This design was run with a modified .lib file in place of the original IHP SG13G2 PDK's. Gate delays, capacitances and power were changed (see the excerpt below), so these are not the results of the original IHP SG13G2. The PDK's .lef, .gds and wire RC files are unchanged.

--- src/rtl/vga_pixel_source.sv ---
// vga_pixel_source
// Source end of the VGA colour stream: free-running 640x480@60 timing
// counters, a sprite window over a synchronous tank ROM, and a compositor
// that lays the sprite over a flat background. Sync outputs are delayed
// further than the colour so they line up after the downstream register.
module vga_pixel_source #(
    parameter int          H_VISIBLE   = 640,
    parameter int          H_FRONT     = 16,
    parameter int          H_SYNC      = 96,
    parameter int          H_BACK      = 48,
    parameter int          V_VISIBLE   = 480,
    parameter int          V_FRONT     = 10,
    parameter int          V_SYNC      = 2,
    parameter int          V_BACK      = 33,
    parameter int          SPRITE_W    = 32,
    parameter int          SPRITE_H    = 32,
    parameter int          ADDR_W      = 10,
    parameter int          ROM_LATENCY = 1,
    parameter int          SYNC_ALIGN  = 1,
    parameter logic [11:0] TRANSPARENT = 12'hF0F,
    parameter logic [11:0] BG_COLOUR   = 12'h000
) (
    input  logic              clk,
    input  logic              resetn,
    input  logic [9:0]        sprite_x,
    input  logic [9:0]        sprite_y,
    input  logic [11:0]       rom_data,
    output logic [ADDR_W-1:0] rom_addr,
    output logic [11:0]       colour,
    output logic              colour_enable,
    output logic              hsync,
    output logic              vsync,
    output logic              frame_start
);

    // Frame geometry
    localparam int H_TOTAL = H_VISIBLE + H_FRONT + H_SYNC + H_BACK;
    localparam int V_TOTAL = V_VISIBLE + V_FRONT + V_SYNC + V_BACK;

    localparam logic [9:0] H_LAST    = 10'(H_TOTAL - 1);
    localparam logic [9:0] V_LAST    = 10'(V_TOTAL - 1);
    localparam logic [9:0] H_VIS_END = 10'(H_VISIBLE);
    localparam logic [9:0] V_VIS_END = 10'(V_VISIBLE);
    localparam logic [9:0] HS_FIRST  = 10'(H_VISIBLE + H_FRONT);
    localparam logic [9:0] HS_LAST   = 10'(H_VISIBLE + H_FRONT + H_SYNC - 1);
    localparam logic [9:0] VS_FIRST  = 10'(V_VISIBLE + V_FRONT);
    localparam logic [9:0] VS_LAST   = 10'(V_VISIBLE + V_FRONT + V_SYNC - 1);

    // Sprite window extents, held at 11 bits so edge sprites clip instead of wrapping
    localparam logic [10:0] SPR_W11 = 11'(SPRITE_W);
    localparam logic [10:0] SPR_H11 = 11'(SPRITE_H);
    localparam int          SW_LOG2 = $clog2(SPRITE_W);

    // Pipeline depths measured from the counter stage
    localparam int PIPE_LEN = ROM_LATENCY + 1;
    localparam int D_SYNC   = 2 + ROM_LATENCY + SYNC_ALIGN;

    // Counter stage state
    logic        running;
    logic [9:0]  h_cnt;
    logic [9:0]  v_cnt;
    logic [9:0]  sx;
    logic [9:0]  sy;

    // Counter stage decode
    logic        at_origin;
    logic [9:0]  cur_sx;
    logic [9:0]  cur_sy;
    logic [10:0] h_ext;
    logic [10:0] v_ext;
    logic [10:0] sx_ext;
    logic [10:0] sy_ext;
    logic        vis_s0;
    logic        in_spr_s0;
    logic        hs_raw;
    logic        vs_raw;
    logic [ADDR_W-1:0] dx_a;
    logic [ADDR_W-1:0] dy_a;
    logic [ADDR_W-1:0] addr_next;

    // Delay lines travelling alongside the ROM access and towards the sync pins
    logic [PIPE_LEN-1:0] vis_pipe;
    logic [PIPE_LEN-1:0] spr_pipe;
    logic [D_SYNC-1:0]   hs_pipe;
    logic [D_SYNC-1:0]   vs_pipe;

    logic [11:0] colour_next;

    // Holds the counters at (0,0) for the first clock after reset so that
    // the origin cycle (and its frame_start pulse) starts on that clock
    always_ff @(posedge clk or negedge resetn) begin
        if (!resetn) begin
            running <= 1'b0;
        end else begin
            running <= 1'b1;
        end
    end

    // Horizontal and vertical raster counters, vertical steps on the horizontal wrap
    always_ff @(posedge clk or negedge resetn) begin
        if (!resetn) begin
            h_cnt <= 10'd0;
            v_cnt <= 10'd0;
        end else if (running) begin
            if (h_cnt == H_LAST) begin
                h_cnt <= 10'd0;
                if (v_cnt == V_LAST) begin
                    v_cnt <= 10'd0;
                end else begin
                    v_cnt <= v_cnt + 10'd1;
                end
            end else begin
                h_cnt <= h_cnt + 10'd1;
            end
        end
    end

    assign at_origin   = running && (h_cnt == 10'd0) && (v_cnt == 10'd0);
    assign frame_start = at_origin;

    // Sprite position is captured once per frame at the origin so a move never tears
    always_ff @(posedge clk or negedge resetn) begin
        if (!resetn) begin
            sx <= 10'd0;
            sy <= 10'd0;
        end else if (at_origin) begin
            sx <= sprite_x;
            sy <= sprite_y;
        end
    end

    // The origin pixel already belongs to the new frame, so it sees the live inputs
    assign cur_sx = at_origin ? sprite_x : sx;
    assign cur_sy = at_origin ? sprite_y : sy;

    assign h_ext  = {1'b0, h_cnt};
    assign v_ext  = {1'b0, v_cnt};
    assign sx_ext = {1'b0, cur_sx};
    assign sy_ext = {1'b0, cur_sy};

    assign vis_s0    = running && (h_cnt < H_VIS_END) && (v_cnt < V_VIS_END);
    assign in_spr_s0 = running
                    && (h_ext >= sx_ext) && (h_ext < sx_ext + SPR_W11)
                    && (v_ext >= sy_ext) && (v_ext < sy_ext + SPR_H11);

    assign hs_raw = !((h_cnt >= HS_FIRST) && (h_cnt <= HS_LAST));
    assign vs_raw = !((v_cnt >= VS_FIRST) && (v_cnt <= VS_LAST));

    // Offsets inside the sprite; the row stride is a shift since SPRITE_W is a power of two
    assign dx_a      = ADDR_W'(h_cnt - cur_sx);
    assign dy_a      = ADDR_W'(v_cnt - cur_sy);
    assign addr_next = in_spr_s0 ? ((dy_a << SW_LOG2) + dx_a) : '0;

    // Stage 1: registered ROM address
    always_ff @(posedge clk or negedge resetn) begin
        if (!resetn) begin
            rom_addr <= '0;
        end else begin
            rom_addr <= addr_next;
        end
    end

    // Visibility and sprite hit ride along until the ROM word arrives
    always_ff @(posedge clk or negedge resetn) begin
        if (!resetn) begin
            vis_pipe <= '0;
            spr_pipe <= '0;
        end else begin
            vis_pipe <= {vis_pipe[PIPE_LEN-2:0], vis_s0};
            spr_pipe <= {spr_pipe[PIPE_LEN-2:0], in_spr_s0};
        end
    end

    // Compositor: black outside the visible area, background where no opaque sprite pixel
    always_comb begin
        colour_next = 12'h000;
        if (vis_pipe[PIPE_LEN-1]) begin
            if (!spr_pipe[PIPE_LEN-1] || (rom_data == TRANSPARENT)) begin
                colour_next = BG_COLOUR;
            end else begin
                colour_next = rom_data;
            end
        end
    end

    // Output stage: colour and its enable leave together
    always_ff @(posedge clk or negedge resetn) begin
        if (!resetn) begin
            colour        <= 12'h000;
            colour_enable <= 1'b0;
        end else begin
            colour        <= colour_next;
            colour_enable <= vis_pipe[PIPE_LEN-1];
        end
    end

    // Sync delay lines, idle high, one stage longer than colour to cover the downstream register
    always_ff @(posedge clk or negedge resetn) begin
        if (!resetn) begin
            hs_pipe <= '1;
            vs_pipe <= '1;
        end else begin
            hs_pipe <= {hs_pipe[D_SYNC-2:0], hs_raw};
            vs_pipe <= {vs_pipe[D_SYNC-2:0], vs_raw};
        end
    end

    assign hsync = hs_pipe[D_SYNC-1];
    assign vsync = vs_pipe[D_SYNC-1];

endmodule

--- config.mk ---
export PLATFORM = ihp-sg13g2
export DESIGN_NAME = vga_pixel_source
export DESIGN_NICKNAME = d
export VERILOG_FILES = /design/src/rtl/vga_pixel_source.sv
export SDC_FILE = /design/constraint.sdc
export NUM_CORES = 1
export LEC_CHECK = 0
export BUFFER_PORTS_ARGS = -buffer_cell sg13g2_buf_2
export CAP_MARGIN = 15
export CORE_UTILIZATION = 45
export CTS_CLUSTER_DIAMETER = 50
export DETAILED_ROUTE_END_ITERATION = 16
export GPL_ROUTABILITY_DRIVEN = 1
export LIB_FILES = /design/modified/sg13g2_stdcell_typ_1p20V_25C.lib
export PLACE_DENSITY = 0.65
export SLEW_MARGIN = 25
export SYNTH_ARGS = -nofsm -noshare
export SYNTH_HDL_FRONTEND = slang
export SYNTH_SLANG_ARGS = --single-unit
--- constraint.sdc ---
create_clock -name clk -period 7.55 [get_ports clk]
set_clock_uncertainty 0.15 [all_clocks]
set_input_delay 0.3775 -clock clk [delete_from_list [all_inputs] [get_ports clk]]
set_output_delay 0.3775 -clock clk [all_outputs]
set_load 0.05 [all_outputs]
--- ihp-sg13g2_excerpts/config.mk ---
# From ihp-sg13g2/config.mk (excerpt)
# A value set with ?= is a default, which the design's own settings replace.
export DONT_USE_CELLS += \
sg13g2_lgcp_1 \
sg13g2_sighold \
sg13g2_slgcp_1 \
sg13g2_dfrbp_2
export IO_PLACER_V ?= Metal2
export IO_PLACER_H ?= Metal3
export CORE_MARGIN ?= 17.5
export PLACE_DENSITY ?= 0.65
export MIN_ROUTING_LAYER    ?= Metal2
export MAX_ROUTING_LAYER    ?= Metal5
--- ihp-sg13g2_excerpts/tech.lef ---
# From ihp-sg13g2/lef/sg13g2_tech.lef (excerpt)
LAYER Metal1
  TYPE ROUTING ;
  DIRECTION HORIZONTAL ;
  PITCH 0.42 ;
  WIDTH 0.16 ;
END Metal1
LAYER Metal2
  TYPE ROUTING ;
  DIRECTION VERTICAL ;
  PITCH 0.48 ;
  WIDTH 0.20 ;
END Metal2
LAYER Metal3
  TYPE ROUTING ;
  DIRECTION HORIZONTAL ;
  PITCH 0.42 ;
  WIDTH 0.20 ;
END Metal3
LAYER Metal4
  TYPE ROUTING ;
  DIRECTION VERTICAL ;
  PITCH 0.48 ;
  WIDTH 0.20 ;
END Metal4
LAYER Metal5
  TYPE ROUTING ;
  DIRECTION HORIZONTAL ;
  PITCH 0.42 ;
  WIDTH 0.20 ;
END Metal5
# From ihp-sg13g2/lef/sg13g2_stdcell.lef (excerpt)
SITE CoreSite
  CLASS CORE ;
  SIZE 0.48 BY 3.78 ;
END CoreSite
--- ihp-sg13g2_excerpts/setRC.tcl ---
# From ihp-sg13g2/setRC.tcl (excerpt)
# kohm/um and pF/um, for estimates until the routed wires are extracted.
set_layer_rc -layer Metal2 -resistance 2.53519E-03 -capacitance 1.69121E-04
set_layer_rc -layer Metal3 -resistance 1.54329E-03 -capacitance 1.82832E-04
set_layer_rc -layer Metal4 -resistance 6.31424E-04 -capacitance 1.66454E-04
set_layer_rc -layer Metal5 -resistance 6.84051E-04 -capacitance 8.57431E-05
set_wire_rc -signal -resistance 2.07259E-03 -capacitance 1.73072E-04
set_wire_rc -clock -resistance 2.48603E-03 -capacitance 1.44812E-04
--- ihp-sg13g2_excerpts/modified/cells.lib ---
/* Modified .lib (not the original IHP SG13G2 values) */
/* Excerpt of the modified library that the flow read. Cells: for some kinds of gate, the type with
   the most total area after synthesis of run 1. Some cells of the worst setup path after layout of
   run 1 are included. Delay tables are given for some arcs of that path, cut to the rows and
   columns near its slews and loads. Of an arc's conditions, only those that set its delay on the
   path are kept. The other tables are samples, cut to their first index points. Everything else is
   left out. */
/* /design/modified/sg13g2_stdcell_typ_1p20V_25C.lib (modified) */
library (sg13g2_stdcell_typ_1p20V_25C) {
  delay_model : table_lookup;
  capacitive_load_unit (1,pf);
  leakage_power_unit : "1pW";
  time_unit : "1ns";
  voltage_unit : "1V";
  nom_voltage : 1.2;
  power_lut_template (POWER_7x7ds1) {
    variable_1 : input_transition_time;
    variable_2 : total_output_net_capacitance;
  }
  lu_table_template (TIMING_DELAY_7x7ds1) {
    variable_1 : input_net_transition;
    variable_2 : total_output_net_capacitance;
  }
  power_lut_template (passive_POWER_7x1ds1) {
    variable_1 : input_transition_time;
  }
  cell (sg13g2_a21oi_1) {
    area : 9.072;
    cell_leakage_power : 114.477;
    pin (Y) {
      direction : "output";
      function : "!((A1*A2)+B1)";
    }
    pin (A1) {
      direction : "input";
      capacitance : 0.00277281;
    }
    pin (A2) {
      direction : "input";
      capacitance : 0.00280553;
    }
    pin (B1) {
      direction : "input";
      capacitance : 0.00264803;
    }
  }
  cell (sg13g2_a22oi_1) {
    area : 10.8486;
    pin (Y) {
      direction : "output";
      function : "!((A1*A2)+(B1*B2))";
      timing () {
        related_pin : "A2";
        timing_sense : negative_unate;
        timing_type : combinational;
        when : "(A1 * B1)";
        cell_fall (TIMING_DELAY_7x7ds1) {
          index_1 ("0.0186, 0.0966");
          index_2 ("0.001, 0.0234");
          values ( \
            "0.0972484, 0.288138", \
            "0.157928, 0.363175" \
          );
        }
      }
    }
    pin (A1) {
      direction : "input";
      capacitance : 0.00285532;
    }
    pin (A2) {
      direction : "input";
      capacitance : 0.00284803;
    }
    pin (B1) {
      direction : "input";
      capacitance : 0.00279484;
    }
    pin (B2) {
      direction : "input";
      capacitance : 0.00277416;
    }
  }
  cell (sg13g2_and2_1) {
    area : 9.072;
    cell_leakage_power : 187.15;
    pin (X) {
      direction : "output";
      function : "(A*B)";
      timing () {
        related_pin : "A";
        timing_sense : positive_unate;
        timing_type : combinational;
        cell_rise (TIMING_DELAY_7x7ds1) {
          index_1 ("0.0966, 0.174, 0.3294, 0.6408");
          index_2 ("0.001, 0.0234, 0.039");
          values ( \
            "0.130003, 0.222083, 0.279671", \
            "0.157887, 0.251057, 0.308943", \
            "0.197295, 0.294316, 0.351879", \
            "0.249843, 0.35645, 0.413873" \
          );
        }
      }
    }
    pin (A) {
      direction : "input";
      capacitance : 0.00272054;
    }
    pin (B) {
      direction : "input";
      capacitance : 0.00271365;
    }
  }
  cell (sg13g2_buf_1) {
    area : 7.2576;
    cell_leakage_power : 98.1821;
    pin (X) {
      direction : "output";
      function : "A";
      timing () {
        related_pin : "A";
        timing_sense : positive_unate;
        timing_type : combinational;
        cell_rise (TIMING_DELAY_7x7ds1) {
          index_1 ("0.0966, 0.174, 0.3294, 0.6408, 1.263");
          index_2 ("0.001, 0.0234, 0.039, 0.0648");
          values ( \
            "0.118653, 0.213396, 0.275811, 0.378507", \
            "0.148417, 0.244214, 0.30651, 0.409379", \
            "0.190058, 0.289867, 0.352046, 0.45445", \
            "0.24604, 0.356081, 0.417727, 0.520001", \
            "0.321408, 0.450696, 0.51223, 0.613687" \
          );
        }
      }
    }
    pin (A) {
      direction : "input";
      capacitance : 0.00271607;
    }
  }
  cell (sg13g2_dfrbpq_1) {
    area : 48.9888;
    cell_leakage_power : 428.833;
    pin (Q) {
      direction : "output";
      function : "IQ";
      timing () {
        related_pin : "CLK";
        timing_sense : non_unate;
        timing_type : rising_edge;
        cell_fall (TIMING_DELAY_7x7ds1) {
          index_1 ("0.0186, 0.0966, 0.174");
          index_2 ("0.0234, 0.039");
          values ( \
            "0.340862, 0.397282", \
            "0.40237, 0.459013", \
            "0.443534, 0.500115" \
          );
        }
      }
    }
    pin (CLK) {
      direction : "input";
      capacitance : 0.00235423;
      internal_power () {
        rise_power (passive_POWER_7x1ds1) {
          index_1 ("0.0186, 0.0966");
          values ( \
            "0.0086165, 0.00831519" \
          );
        }
      }
    }
    pin (D) {
      direction : "input";
      capacitance : 0.00120668;
    }
    pin (RESET_B) {
      direction : "input";
      capacitance : 0.00432366;
    }
    ff (IQ,IQN) {
      clear : "RESET_B'";
      clocked_on : "CLK";
      next_state : "D";
    }
  }
  cell (sg13g2_inv_1) {
    area : 5.4432;
    cell_leakage_power : 91.9847;
    pin (Y) {
      direction : "output";
      function : "!(A)";
      timing () {
        related_pin : "A";
        timing_sense : negative_unate;
        timing_type : combinational;
        cell_rise (TIMING_DELAY_7x7ds1) {
          index_1 ("0.0186, 0.0966, 0.174");
          index_2 ("0.001, 0.0234, 0.039");
          values ( \
            "0.037839, 0.15621, 0.235772", \
            "0.0732935, 0.234377, 0.317109", \
            "0.0910051, 0.296295, 0.388676" \
          );
        }
      }
    }
    pin (A) {
      direction : "input";
      capacitance : 0.00252336;
    }
  }
  cell (sg13g2_mux2_1) {
    area : 18.144;
    cell_leakage_power : 201.998;
    pin (X) {
      direction : "output";
      function : "(!S*A0)+(S*A1)";
      timing () {
        related_pin : "A0";
        timing_sense : positive_unate;
        timing_type : combinational;
        cell_rise (TIMING_DELAY_7x7ds1) {
          index_1 ("0.0186, 0.0966");
          index_2 ("0.001, 0.0234, 0.039");
          values ( \
            "0.101869, 0.192928, 0.250164", \
            "0.147661, 0.239148, 0.296509" \
          );
        }
      }
    }
    pin (A0) {
      direction : "input";
      capacitance : 0.00247469;
    }
    pin (A1) {
      direction : "input";
      capacitance : 0.0025673;
    }
    pin (S) {
      direction : "input";
      capacitance : 0.00449478;
    }
  }
  cell (sg13g2_nand2_1) {
    area : 7.2576;
    cell_leakage_power : 61.7467;
    pin (Y) {
      direction : "output";
      function : "!(A*B)";
      timing () {
        related_pin : "A";
        timing_sense : negative_unate;
        timing_type : combinational;
        cell_rise (TIMING_DELAY_7x7ds1) {
          index_1 ("0.0186, 0.0966, 0.174");
          index_2 ("0.001, 0.0234, 0.039");
          values ( \
            "0.0254442, 0.0972835, 0.145708", \
            "0.0489503, 0.145055, 0.195206", \
            "0.0606808, 0.182905, 0.239046" \
          );
        }
      }
    }
    pin (A) {
      direction : "input";
      capacitance : 0.00300137;
    }
    pin (B) {
      direction : "input";
      capacitance : 0.00309724;
    }
  }
  cell (sg13g2_nor2_1) {
    area : 7.2576;
    cell_leakage_power : 60.5342;
    pin (Y) {
      direction : "output";
      function : "!(A+B)";
    }
    pin (A) {
      direction : "input";
      capacitance : 0.00346638;
    }
    pin (B) {
      direction : "input";
      capacitance : 0.00332773;
    }
  }
  cell (sg13g2_nor2_2) {
    area : 10.8864;
    pin (Y) {
      direction : "output";
      function : "!(A+B)";
      timing () {
        related_pin : "B";
        timing_sense : negative_unate;
        timing_type : combinational;
        cell_rise (TIMING_DELAY_7x7ds1) {
          index_1 ("0.174, 0.3294");
          index_2 ("0.039, 0.0648");
          values ( \
            "0.229419, 0.312994", \
            "0.288022, 0.382613" \
          );
        }
      }
    }
    pin (A) {
      direction : "input";
      capacitance : 0.00661578;
    }
    pin (B) {
      direction : "input";
      capacitance : 0.00638892;
    }
  }
  cell (sg13g2_o21ai_1) {
    area : 9.072;
    cell_leakage_power : 92.4472;
    pin (Y) {
      direction : "output";
      function : "!((A1+A2)*B1)";
      timing () {
        related_pin : "A2";
        timing_sense : negative_unate;
        timing_type : combinational;
        cell_rise (TIMING_DELAY_7x7ds1) {
          index_1 ("0.174, 0.3294");
          index_2 ("0.001, 0.0234, 0.039");
          values ( \
            "0.146532, 0.387173, 0.533192", \
            "0.18674, 0.474514, 0.629138" \
          );
        }
      }
      internal_power () {
        related_pin : "B1";
        rise_power (POWER_7x7ds1) {
          index_1 ("0.0186, 0.0966, 0.174");
          index_2 ("0.001, 0.0234");
          values ( \
            "0.00169162, 0.0022046", \
            "0.00153842, 0.00196884", \
            "0.00168653, 0.00182435" \
          );
        }
      }
    }
    pin (A1) {
      direction : "input";
      capacitance : 0.00407958;
    }
    pin (A2) {
      direction : "input";
      capacitance : 0.00404213;
    }
    pin (B1) {
      direction : "input";
      capacitance : 0.00388365;
    }
  }
  cell (sg13g2_or2_1) {
    area : 9.072;
    cell_leakage_power : 85.0223;
    pin (X) {
      direction : "output";
      function : "(A+B)";
      timing () {
        related_pin : "A";
        timing_sense : positive_unate;
        timing_type : combinational;
        cell_fall (TIMING_DELAY_7x7ds1) {
          index_1 ("0.0966, 0.174, 0.3294");
          index_2 ("0.001, 0.0234");
          values ( \
            "0.245397, 0.376992", \
            "0.286616, 0.421593", \
            "0.346393, 0.488239" \
          );
        }
      }
    }
    pin (A) {
      direction : "input";
      capacitance : 0.00281437;
    }
    pin (B) {
      direction : "input";
      capacitance : 0.00261872;
    }
  }
  cell (sg13g2_tiehi) {
    area : 7.2576;
    cell_leakage_power : 42.9689;
    pin (L_HI) {
      direction : "output";
      function : "1";
    }
  }
  cell (sg13g2_xnor2_1) {
    area : 14.5152;
    cell_leakage_power : 175.29;
    pin (Y) {
      direction : "output";
      function : "!(A^B)";
      timing () {
        related_pin : "A";
        timing_sense : non_unate;
        timing_type : combinational;
        cell_rise (TIMING_DELAY_7x7ds1) {
          index_1 ("0.0186, 0.0966");
          index_2 ("0.001, 0.0234, 0.039");
          values ( \
            "0.109336, 0.374694, 0.555457", \
            "0.164695, 0.439352, 0.620847" \
          );
        }
      }
      internal_power () {
        related_pin : "B";
        rise_power (POWER_7x7ds1) {
          index_1 ("0.0186, 0.0966, 0.174");
          index_2 ("0.001, 0.0234, 0.039");
          values ( \
            "0.0105002, 0.0104565, 0.0102183", \
            "0.0100551, 0.0102632, 0.0102126", \
            "0.0100624, 0.0102816, 0.010209" \
          );
        }
      }
    }
    pin (A) {
      direction : "input";
      capacitance : 0.00517205;
    }
    pin (B) {
      direction : "input";
      capacitance : 0.00468125;
    }
  }
}
The following results are with the modified .lib, not the original.
# Use of the excerpt's cells after synthesis of run 1
# cell_type n total_area_um2
set synth_cells_by_type {}
lappend synth_cells_by_type {dfrbpq_1 76 3723.1}
lappend synth_cells_by_type {xnor2_1 45 653.2}
lappend synth_cells_by_type {o21ai_1 41 372.0}
lappend synth_cells_by_type {nand2_1 46 333.8}
lappend synth_cells_by_type {and2_1 36 326.6}
lappend synth_cells_by_type {mux2_1 12 217.7}
lappend synth_cells_by_type {nor2_1 27 196.0}
lappend synth_cells_by_type {inv_1 35 190.5}
lappend synth_cells_by_type {a21oi_1 19 172.4}
lappend synth_cells_by_type {buf_1 20 145.2}
lappend synth_cells_by_type {a22oi_1 11 119.3}
lappend synth_cells_by_type {or2_1 10 90.7}
lappend synth_cells_by_type {nor2_2 1 10.9}
lappend synth_cells_by_type {tiehi 1 7.3}
lappend synth_cells_by_type {{other types (20)} 138 1551.3}
lappend synth_cells_by_type {total 518 8110.0}

# Cell delays on the worst setup path of the routed design of run 1
# Loads are pin plus wire capacitance. Wire resistance can move a delay away from a plain table lookup.
dict set report layout_path_start {
  path_kind {register to register}
  launch_clock_arrival_ns 0.5368
}
# cell_type pins edges wire_delay_in_ns input_transition_ns load_cap_pF arc_delay_ns
set layout_path_arcs {}
lappend layout_path_arcs {dfrbpq_1 {CLK -> Q} {rise -> fall} 0.0000 0.0533 0.0278 0.3841}
lappend layout_path_arcs {or2_1 {A -> X} {fall -> fall} 0.0003 0.1483 0.0222 0.3996}
lappend layout_path_arcs {or4_1 {C -> X} {fall -> fall} 0.0001 0.1747 0.0289 0.6355}
lappend layout_path_arcs {nor2_2 {B -> Y} {fall -> rise} 0.0000 0.2419 0.0421 0.2648}
lappend layout_path_arcs {buf_1 {A -> X} {rise -> rise} 0.0012 0.2310 0.0399 0.3260}
lappend layout_path_arcs {or3_1 {A -> X} {rise -> rise} 0.0004 0.2405 0.0077 0.3450}
lappend layout_path_arcs {a21o_1 {A2 -> X} {rise -> rise} 0.0001 0.1024 0.0286 0.4127}
lappend layout_path_arcs {and2_1 {A -> X} {rise -> rise} 0.0004 0.2527 0.0318 0.3040}
lappend layout_path_arcs {a21o_1 {A2 -> X} {rise -> rise} 0.0004 0.1834 0.0053 0.3182}
lappend layout_path_arcs {a22oi_1 {A2 -> Y} {rise -> fall} 0.0000 0.0834 0.0047 0.1812}
lappend layout_path_arcs {o21ai_1 {A2 -> Y} {fall -> rise} 0.0000 0.1820 0.0088 0.2328}
lappend layout_path_arcs {a22oi_1 {B1 -> Y} {rise -> fall} 0.0002 0.1945 0.0040 0.2010}
lappend layout_path_arcs {nor4_1 {D -> Y} {fall -> rise} 0.0000 0.1642 0.0331 0.5442}
lappend layout_path_arcs {buf_1 {A -> X} {rise -> rise} 0.0003 0.6373 0.0212 0.3446}
lappend layout_path_arcs {and2_1 {A -> X} {rise -> rise} 0.0002 0.1474 0.0020 0.1523}
dict set report layout_capture {
  arrival_ns 5.5864
  t_required_ns 7.7527
  slack_ns 2.1662
}

The following results are with the modified .lib, not the original.
==> metrics.txt, run 1 <==
status complete, but fails checks; failing checks max-fanout violations; Post-Route Setup TNS 0 ns; Worst Max-Slew Pin Slew 0.6373 ns; Max clock buf depth 2; IO Count 60; VDD IR-drop max 0.002113 V; Crit. Startpoint h_cnt[6]; cells after synthesis 518; Detail Route Antenna Nets 0; CTS tree done; Rows 35; Total Routed Length 15000 um; hold buffer count at CTS 16; WHS 0.01634 ns; largest net degree at the start of global routing 17; DR WL/cell 24.47 um; Reg area 3723 sq um; startpoint types register; max-fanout violation count 1; first-pass GRT wire length 24520 um; most frequent cells in the layout dfrbpq_1 (76), buf_2 (59), nand2_1 (46); Fmax 185.7 MHz; Layout Nets 645; top post-synthesis cells by area dfrbpq_1 (46%), xnor2_1 (8.1%), o21ai_1 (4.6%); vias per std cell 6.162; cts repair resizes 0; area of the multi-input gates 3879 sq um; postcts setup bufs 0; Max Fanout on Critical Path 7; Period minus WS final 5.384 ns; gr ovfl total 0; clk sinks 76; top cell type's share of synthesized area 0.4591; drt drc 0; Die ar. 28650 sq um; crit share post-route 0.7131; Synth Warn # 1; die width 169.3 um; syn_area_per_cell 15.66 sq um; setup violators final 0; diode count 0; Starting DRT DRC Count 235; Reg-to-Reg Start h_cnt[6]; layout cell share with drive strength beyond 1 0.1338; final hold vios 0; post-synth cell types 34; critical path class reg2reg; I/O Buffers 59; power density cells 158.2 nW/um^2; Leak 0.4466 uW; Core ar. 17720 sq um; DIE HEIGHT 169.3 um; H-Tree Depth 4; area leader, netlist dfrbpq_1; # fillers 1015; slew margin rel. 0.7458; RSZ-0062 raised after global routing false; hold_sp sprite_x[1]; vias in the first global route 3803; Slew Viols, Final 0; syn nets 552; TAP cells 0; P&R area growth vs syn 14.12%; initial antenna violation count 0; commonest non-fill, non-tap cell in the layout dfrbpq_1; hpwl dp 11760 um; initial core utilization 0.4578; CTS root buf buf_4; #FFs+latches synth 76; Synth Cell Area 8110 sq um; Final Wtd Congestion 0.4549; max_cap viols 0; Critical Path End Type register; critical path data required time 7.75 ns; WP data arrival 5.59 ns; DR pass1 iterations 4; HP Class in2reg; GRT Util Overall 0.07413; CTS buffer count 17; worst-skew pair later-pin latency 0.54 ns; vias 3777; clock transition at the registers of the reported paths 0.05 ns; Seq/Total Area, Yosys 0.4591
[layer usage]
metal | vias up | GRT usage | wire length (um)
Metal1 | 2002 | - | -
Metal2 | 1704 | 0.1874 | 7814
Metal3 | 71 | 0.1155 | 6696
Metal4 | 0 | 0.001592 | 491
Metal5 | - | 0 | 0
[per-stage QoR]
step	total power, uW	util	instance area [sq um]	cells	worst slack, ns
2_1_floorplan	1081	-	8110	518	3.261
3_3_place_gp	1158	0.4815	8531	573	2.366
3_5_place_dp	1171	0.4815	8531	573	2.157
4_1_cts	1470	0.5196	9206	610	2.136
5_1_grt	1571	0.5224	9255	613	1.677
6_report	1465	0.5224	9255	613	2.166
[cells in the mapped netlist]
cell type	number
buf_4	3
or2_1	10
a22oi_1	11
nor2_2	1
a21oi_2	3
and3_1	5
inv_2	1
nand2_1	46
a21o_1	5
nor2b_1	11
and2_1	36
buf_16	1
dfrbpq_1	76
buf_8	1
a21oi_1	19
and4_1	2
buf_1	20
nand2b_1	16
or4_1	1
buf_2	5
nand3_1	25
o21ai_1	41
mux2_1	12
tiehi	1
a221oi_1	10
nand4_1	16
or3_1	2
inv_1	35
nor2_1	27
xor2_1	9
nor4_1	10
nor3_1	11
xnor2_1	45
nor3_2	1
[where the power goes]
| part | internal (uW) | switching, uW |
|---|---|---|
| combinational | 307 | 324 |
| clock | 188 | 104 |
| sequential | 496 | 45.1 |
[critical path, cell delays in order, from the launching register on]
cell and delay (ns):
dfrbpq_1 0.38, or2_1 0.40, or4_1 0.64, nor2_2 0.26, buf_1 0.33, or3_1 0.35
a21o_1 0.41, and2_1 0.30, a21o_1 0.32, a22oi_1 0.18, o21ai_1 0.23, a22oi_1 0.20
nor4_1 0.54, buf_1 0.34, and2_1 0.15
[flip-flops by register name, summed over array words and instances, names as in the netlist]
register	count
sy	10
colour_enable	1
h_cnt	10
spr_pipe	2
sx	10
vis_pipe	2
colour	12
running	1
hs_pipe	4
vs_pipe	4
rom_addr	10
v_cnt	10
[area by class of cell]
class,count,share of cell area
Clock buffer,17,0.04234
Clock inverter,4,0.002352
Inverter,36,0.02137
Multi-Input combinational cell,375,0.4191
Sequential cell,76,0.4023
Tie cell,1,0.0007842
Timing Repair Buffer,104,0.1117
[cells by family (layout without fill, tap and decap cells)]
logic type / after synthesis / after routing / share of synthesized area
simple gates: 220 / 220 / 0.2418
compound gates: 89 / 89 / 0.1129
mux: 12 / 12 / 0.02685
flops: 76 / 76 / 0.4591
xor+xnor: 54 / 54 / 0.09665
other cells: 1 / 1 / 0.0008949
buf+inv: 66 / 161 / 0.06175
[final timing paths]
path	to	slack (ns)	cells past startpoint
setup / recovery	rom_addr[3]	2.17	14
hold / removal	sx[1]	0.02	2
setup reg to reg	rom_addr[3]	2.17	14
hold reg to reg	hs_pipe[1]	0.18	0
max in group asynchronous	v_cnt[4]	4.84	7
min in group asynchronous	sx[2]	0.56	2
No activity file was read; power rests on OpenSTA's default activity.
==> run 2: changes to the inputs <==
--- a/config.mk
+++ b/config.mk
@@ -12,7 +12,7 @@
 export DETAILED_ROUTE_END_ITERATION = 16
 export GPL_ROUTABILITY_DRIVEN = 1
 export LIB_FILES = /design/modified/sg13g2_stdcell_typ_1p20V_25C.lib
-export PLACE_DENSITY = 0.65
+export PLACE_DENSITY = 0.68
 export SLEW_MARGIN = 25
 export SYNTH_ARGS = -nofsm -noshare
 export SYNTH_HDL_FRONTEND = slang
==> constraint.sdc (replaced) <==
create_clock -name clk -period 4.9 [get_ports clk]
set_clock_uncertainty 0.15 [all_clocks]
set_input_delay 0.245 -clock clk [delete_from_list [all_inputs] [get_ports clk]]
set_output_delay 0.245 -clock clk [all_outputs]
set_load 0.05 [all_outputs]
The following results are with the modified .lib, not the original.
==> run 2 against run 1 <==
Final area grew 3.1%. Register-to-register slack lost 1.9 ns. Sequential power grew 54%. Combinational power grew 63%. Clock power grew 57%. Flip-flop and latch count is the same. Largest power group unchanged. The flow still finishes with violations (max-fanout violations). Clock-buffer cell count is the same.
==> metrics.txt, run 2 (synthesized netlist as in run 1, its figures left out) <==
DIE HEIGHT 169.3 um; max_cap viols 0; vias per std cell 6.311; max-fanout violation count 1; area of the multi-input gates 3897 sq um; DR pass1 iterations 4; most flop-heavy register colour; clock transition at the registers of the reported paths 0.06 ns; Rows 35; crit share post-route 0.9431; Reg2Reg Setup Slack 0.28 ns; status complete, but fails checks; Reg2Reg Capture Point rom_addr[9]; WP data arrival 4.82 ns; Reg-to-Reg Start h_cnt[6]; H-Tree Depth 4; first-pass GRT wire length 25700 um; final setup margin 0.2790 ns; slew margin rel. 0.7431; Detail Route Antenna Nets 0; critical path data required time 5.10 ns; Setup WS pre-CTS 0.2379 ns; GRT Util Overall 0.07827; VDD IR-drop max 0.002780 V; largest net degree at the start of global routing 17; commonest non-fill, non-tap cell in the layout dfrbpq_1; hold endpoint sy[9]; Layout Nets 672; initial antenna violation count 0; hold_sp sprite_y[9]; I/O Buffers 59; critical path class reg2reg; die width 169.3 um; Max clock buf depth 2; vias in the first global route 4043; Post-Route Setup TNS 0 ns; most frequent cells in the layout dfrbpq_1 (76), buf_2 (60), nand2_1 (46); setup violators final 0; Max Fanout on Critical Path 7; Critical Path End Type register; HP Class in2reg; RSZ-0062 raised after global routing false; gr ovfl total 0; hpwl dp 12300 um; Worst Max-Slew Pin Slew 0.6441 ns; Slew Viols, Final 0; Total Routed Length 16070 um; Core ar. 17720 sq um; CTS root buf buf_4; P&R area growth vs syn 17.67%; Period minus WS final 4.621 ns; TAP cells 0; DR WL/cell 25.11 um; Die ar. 28650 sq um; CTS tree done; diode count 0; max reg flops 12; failing checks max-fanout violations; # fillers 964; power density cells 242.6 nW/um^2; initial core utilization 0.4578; Reg area 3723 sq um; drt drc 0; Leak 0.4414 uW; Fmax 216.4 MHz; CTS buffer count 17; Final Wtd Congestion 0.4648; IO Count 60; clk sinks 76; vias 4039; Reg2Reg Depth 12; startpoint types register; final hold vios 0; layout cell share with drive strength beyond 1 0.1344; worst-skew pair later-pin latency 0.54 ns; Starting DRT DRC Count 275; hold depth 3
==> run 2: through the flow <==
| step | utilization | cell area, sq um | cells | total power, uW | hold slack, ns |
|---|---|---|---|---|---|
| final | 0.5387 | 9544 | 640 | 2315 | 0.04536 |
| after global placement | 0.4860 | 8611 | 584 | 1785 | 0.1539 |
| after global routing | 0.5387 | 9544 | 640 | 2455 | 0.04893 |
| after CTS | 0.5343 | 9466 | 632 | 2282 | 0.02720 |
| after floorplan | - | 8110 | 518 | 1666 | 0.1530 |
| after detailed placement | 0.4860 | 8611 | 584 | 1806 | 0.1542 |
==> run 2: area by class of cell <==
cell class                 count  share of cell area
clock buffer                  17             0.04106
inverter                      36             0.02072
multi-input combinational    375              0.4084
clock inverter                 4            0.002281
sequential                    76              0.3901
tie                            1           0.0007605
timing repair buffer         131              0.1367
==> run 2: layer usage <==
layer / wire [um] / vias to the layer above / share of wire / global-route usage
Metal4: 905 / 2 / 0.056 / 0.006687
Metal5: 18 / - / 0.0011 / 0
Metal2: 8321 / 1846 / 0.52 / 0.1977
Metal1: - / 2059 / - / -
Metal3: 6825 / 132 / 0.42 / 0.1182
==> run 2: repair_timing <==
item	CTS	global route
setup buffers	0	8
gates resized for setup	0	4
hold buffers	27	0
endpoints found under the hold margin	32	0
setup endpoints to repair	0	11
==> run 2: power breakdown <==
part	internal [uW]	total [uW]	switching (uW)
registers	764	831	66.8
clock network	289	459	170
logic	499	1030	526
total	1550	2320	763
==> run 2: how the worst max path moves through the flow <==
stage / from / end / depth (start not counted)
5_1_grt: h_cnt[6] / rom_addr[0] / 14
6_report: h_cnt[6] / rom_addr[9] / 12
3_3_place_gp: h_cnt[6] / rom_addr[3] / 14
4_1_cts: h_cnt[6] / rom_addr[9] / 13
2_1_floorplan: h_cnt[5] / rom_addr[9] / 15
3_5_place_dp: h_cnt[6] / rom_addr[9] / 13
==> run 2: critical path: stages, from the launching register on <==
cell	delay, ns
dfrbpq_1	0.40
or2_1	0.32
or4_1	0.53
buf_1	0.18
o21ai_1	0.20
o21ai_1	0.13
a221oi_1	0.42
xor2_1	0.44
a221oi_1	0.57
a21oi_1	0.32
a221oi_1	0.38
xnor2_1	0.32
nor2b_1	0.07
==> run 3: changes to the inputs <==
--- a/config.mk
+++ b/config.mk
@@ -12,7 +12,7 @@
 export DETAILED_ROUTE_END_ITERATION = 16
 export GPL_ROUTABILITY_DRIVEN = 1
 export LIB_FILES = /design/modified/sg13g2_stdcell_typ_1p20V_25C.lib
-export PLACE_DENSITY = 0.68
+export PLACE_DENSITY = 0.65
 export SLEW_MARGIN = 25
 export SYNTH_ARGS = -nofsm -noshare
 export SYNTH_HDL_FRONTEND = slang
==> constraint.sdc (replaced) <==
create_clock -name clk -period 5.3 [get_ports clk]
set_clock_uncertainty 0.15 [all_clocks]
set_input_delay 0.265 -clock clk [delete_from_list [all_inputs] [get_ports clk]]
set_output_delay 0.265 -clock clk [all_outputs]
set_load 0.05 [all_outputs]
The following results are with the modified .lib, not the original.
==> run 3 against run 2 <==
The run still ends with max-fanout violations unresolved. Core utilization down 0.32 points. Global-route usage about the same. Sequential share of layout area up 0.23 points. Critical path type unchanged. Largest power group unchanged.
==> metrics.txt, run 3 (synthesized netlist as in run 1, its figures left out) <==
status complete, but fails checks; failing checks max-fanout violations; vias per std cell 6.196; first-pass GRT wire length 25650 um; CTS tree done; layout cell share with drive strength beyond 1 0.1356; Metal4 wire len 593 um; max_cap viols 0; Crit path largest cell delay 0.57 ns; Post-Route Setup TNS 0 ns; power density cells 225.4 nW/um^2; crit share post-route 0.9276; Final Cell Area 9488 sq um; Core ar. 17720 sq um; hold endpoint sx[7]; Die ar. 28650 sq um; hpwl dp 12240 um; placed inst area 8598 sq um; critical path's slowest cell or4_1; Detail Route Antenna Nets 0; TAP cells 0; GRT Util Overall 0.07796; cell with the most instances on the worst path xnor2_1; Slew Viols, Final 0; hold_sp sprite_x[7]; initial core utilization 0.4578; clock transition at the registers of the reported paths 0.06 ns; DIE HEIGHT 169.3 um; vias 3928; Period minus WS final 4.916 ns; area of the multi-input gates 3892 sq um; setup violators final 0; max reg flops 12; critical path's top delay family simple AND/OR/NAND/NOR gates; Rows 35; Reg2Reg Setup Slack 0.38 ns; IO Count 60; WHS 0.02004 ns; Fmax 203.4 MHz; max-fanout violation count 1; die width 169.3 um; cell chain of the critical path or2_1 > or4_1 > or3_2 > buf_1 > and2_1 > a21oi_2 > inv_2 > xnor2_1 > xnor2_1 > a21oi_1 > a221oi_1 > xnor2_1 > nor2b_1; Reg area 3723 sq um; final setup margin 0.3839 ns; Reg2Reg Capture Point rom_addr[9]; initial antenna violation count 0; Reg2Reg Depth 13; commonest non-fill, non-tap cell in the layout dfrbpq_1; Leak 0.4431 uW; routed wl Metal3 7022 um; Critical Path End Type register; hold depth 2; WL Metal2 8263 um; HP Class in2reg; H-Tree Depth 4; Layout Utilization 0.5355; gr ovfl total 0; # fillers 983; largest net degree at the start of global routing 17; slew margin rel. 0.7564; most flop-heavy register colour; Total Routed Length 15880 um; worst-skew pair later-pin latency 0.54 ns; DR WL/cell 25.05 um; Worst Max-Slew Pin Slew 0.6108 ns; I/O Buffers 59; Reg-to-Reg Start h_cnt[6]; CP Buf/Inv Count 2; VDD IR-drop max 0.005542 V; CTS root buf buf_4; Starting DRT DRC Count 312; critical path class reg2reg; critical path data required time 5.50 ns; most frequent cells in the layout dfrbpq_1 (76), buf_2 (61), nand2_1 (46); final hold vios 0; RSZ-0062 raised after global routing false; vias in the first global route 4042; Max clock buf depth 2; Final Wtd Congestion 0.4740; drt drc 0; Layout Nets 666; P&R area growth vs syn 16.98%; CTS buffer count 17; Max Fanout on Critical Path 7; WP data arrival 5.11 ns; DR pass1 iterations 4; clk sinks 76; diode count 0; startpoint types register; Setup WS pre-CTS 0.2672 ns
## run 3: metal layers
metal | part of all wire | global-route usage
Metal2 | 0.52 | 0.1950
Metal3 | 0.44 | 0.1215
Metal4 | 0.037 | 0.003662
Metal5 | 0 | 0
## run 3: timing repair
item                       CTS  global route
setup endpoints to repair    0             6
hold buffers                26             0
hold endpoints to repair    28             0
setup buffers                0             5
gates resized for setup      0             2
## run 3: worst max path at each step
stage	from	end	depth (start not counted)
after global routing	h_cnt[6]	rom_addr[9]	11
after global placement	h_cnt[6]	rom_addr[9]	12
after detailed placement	h_cnt[6]	rom_addr[9]	12
after CTS	h_cnt[6]	rom_addr[9]	12
final	h_cnt[6]	rom_addr[9]	13
after floorplan	h_cnt[5]	rom_addr[9]	15
## run 3: worst register-to-register path: cells and delay by family, from the launching register on
family | cells | stage delay (ns)
and+or+nand+nor | 5 | 1.78
AOI/OAI and AO/OA | 3 | 0.83
xor gates and xnor gates | 3 | 1.06
buffers and inverters | 2 | 0.51
DFF | 1 | 0.39
## run 3: per-stage QoR
stage,cells,power [uW]
2_1_floorplan,518,1540
3_3_place_gp,582,1661
3_5_place_dp,582,1683
4_1_cts,629,2118
5_1_grt,634,2272
6_report,634,2139
## run 3: cell type report
cell class / count / area share
timing repair buffer: 125 / 0.1321
sequential: 76 / 0.3924
multi-input combinational: 375 / 0.4102
clock buffer: 17 / 0.04131
inverter: 36 / 0.02085
clock inverter: 4 / 0.002295
tie: 1 / 0.0007650
## run 3: power by group
group | internal, uW | switching [uW]
sequential | 706 | 52.9
combinational | 459 | 499
clock | 267 | 153
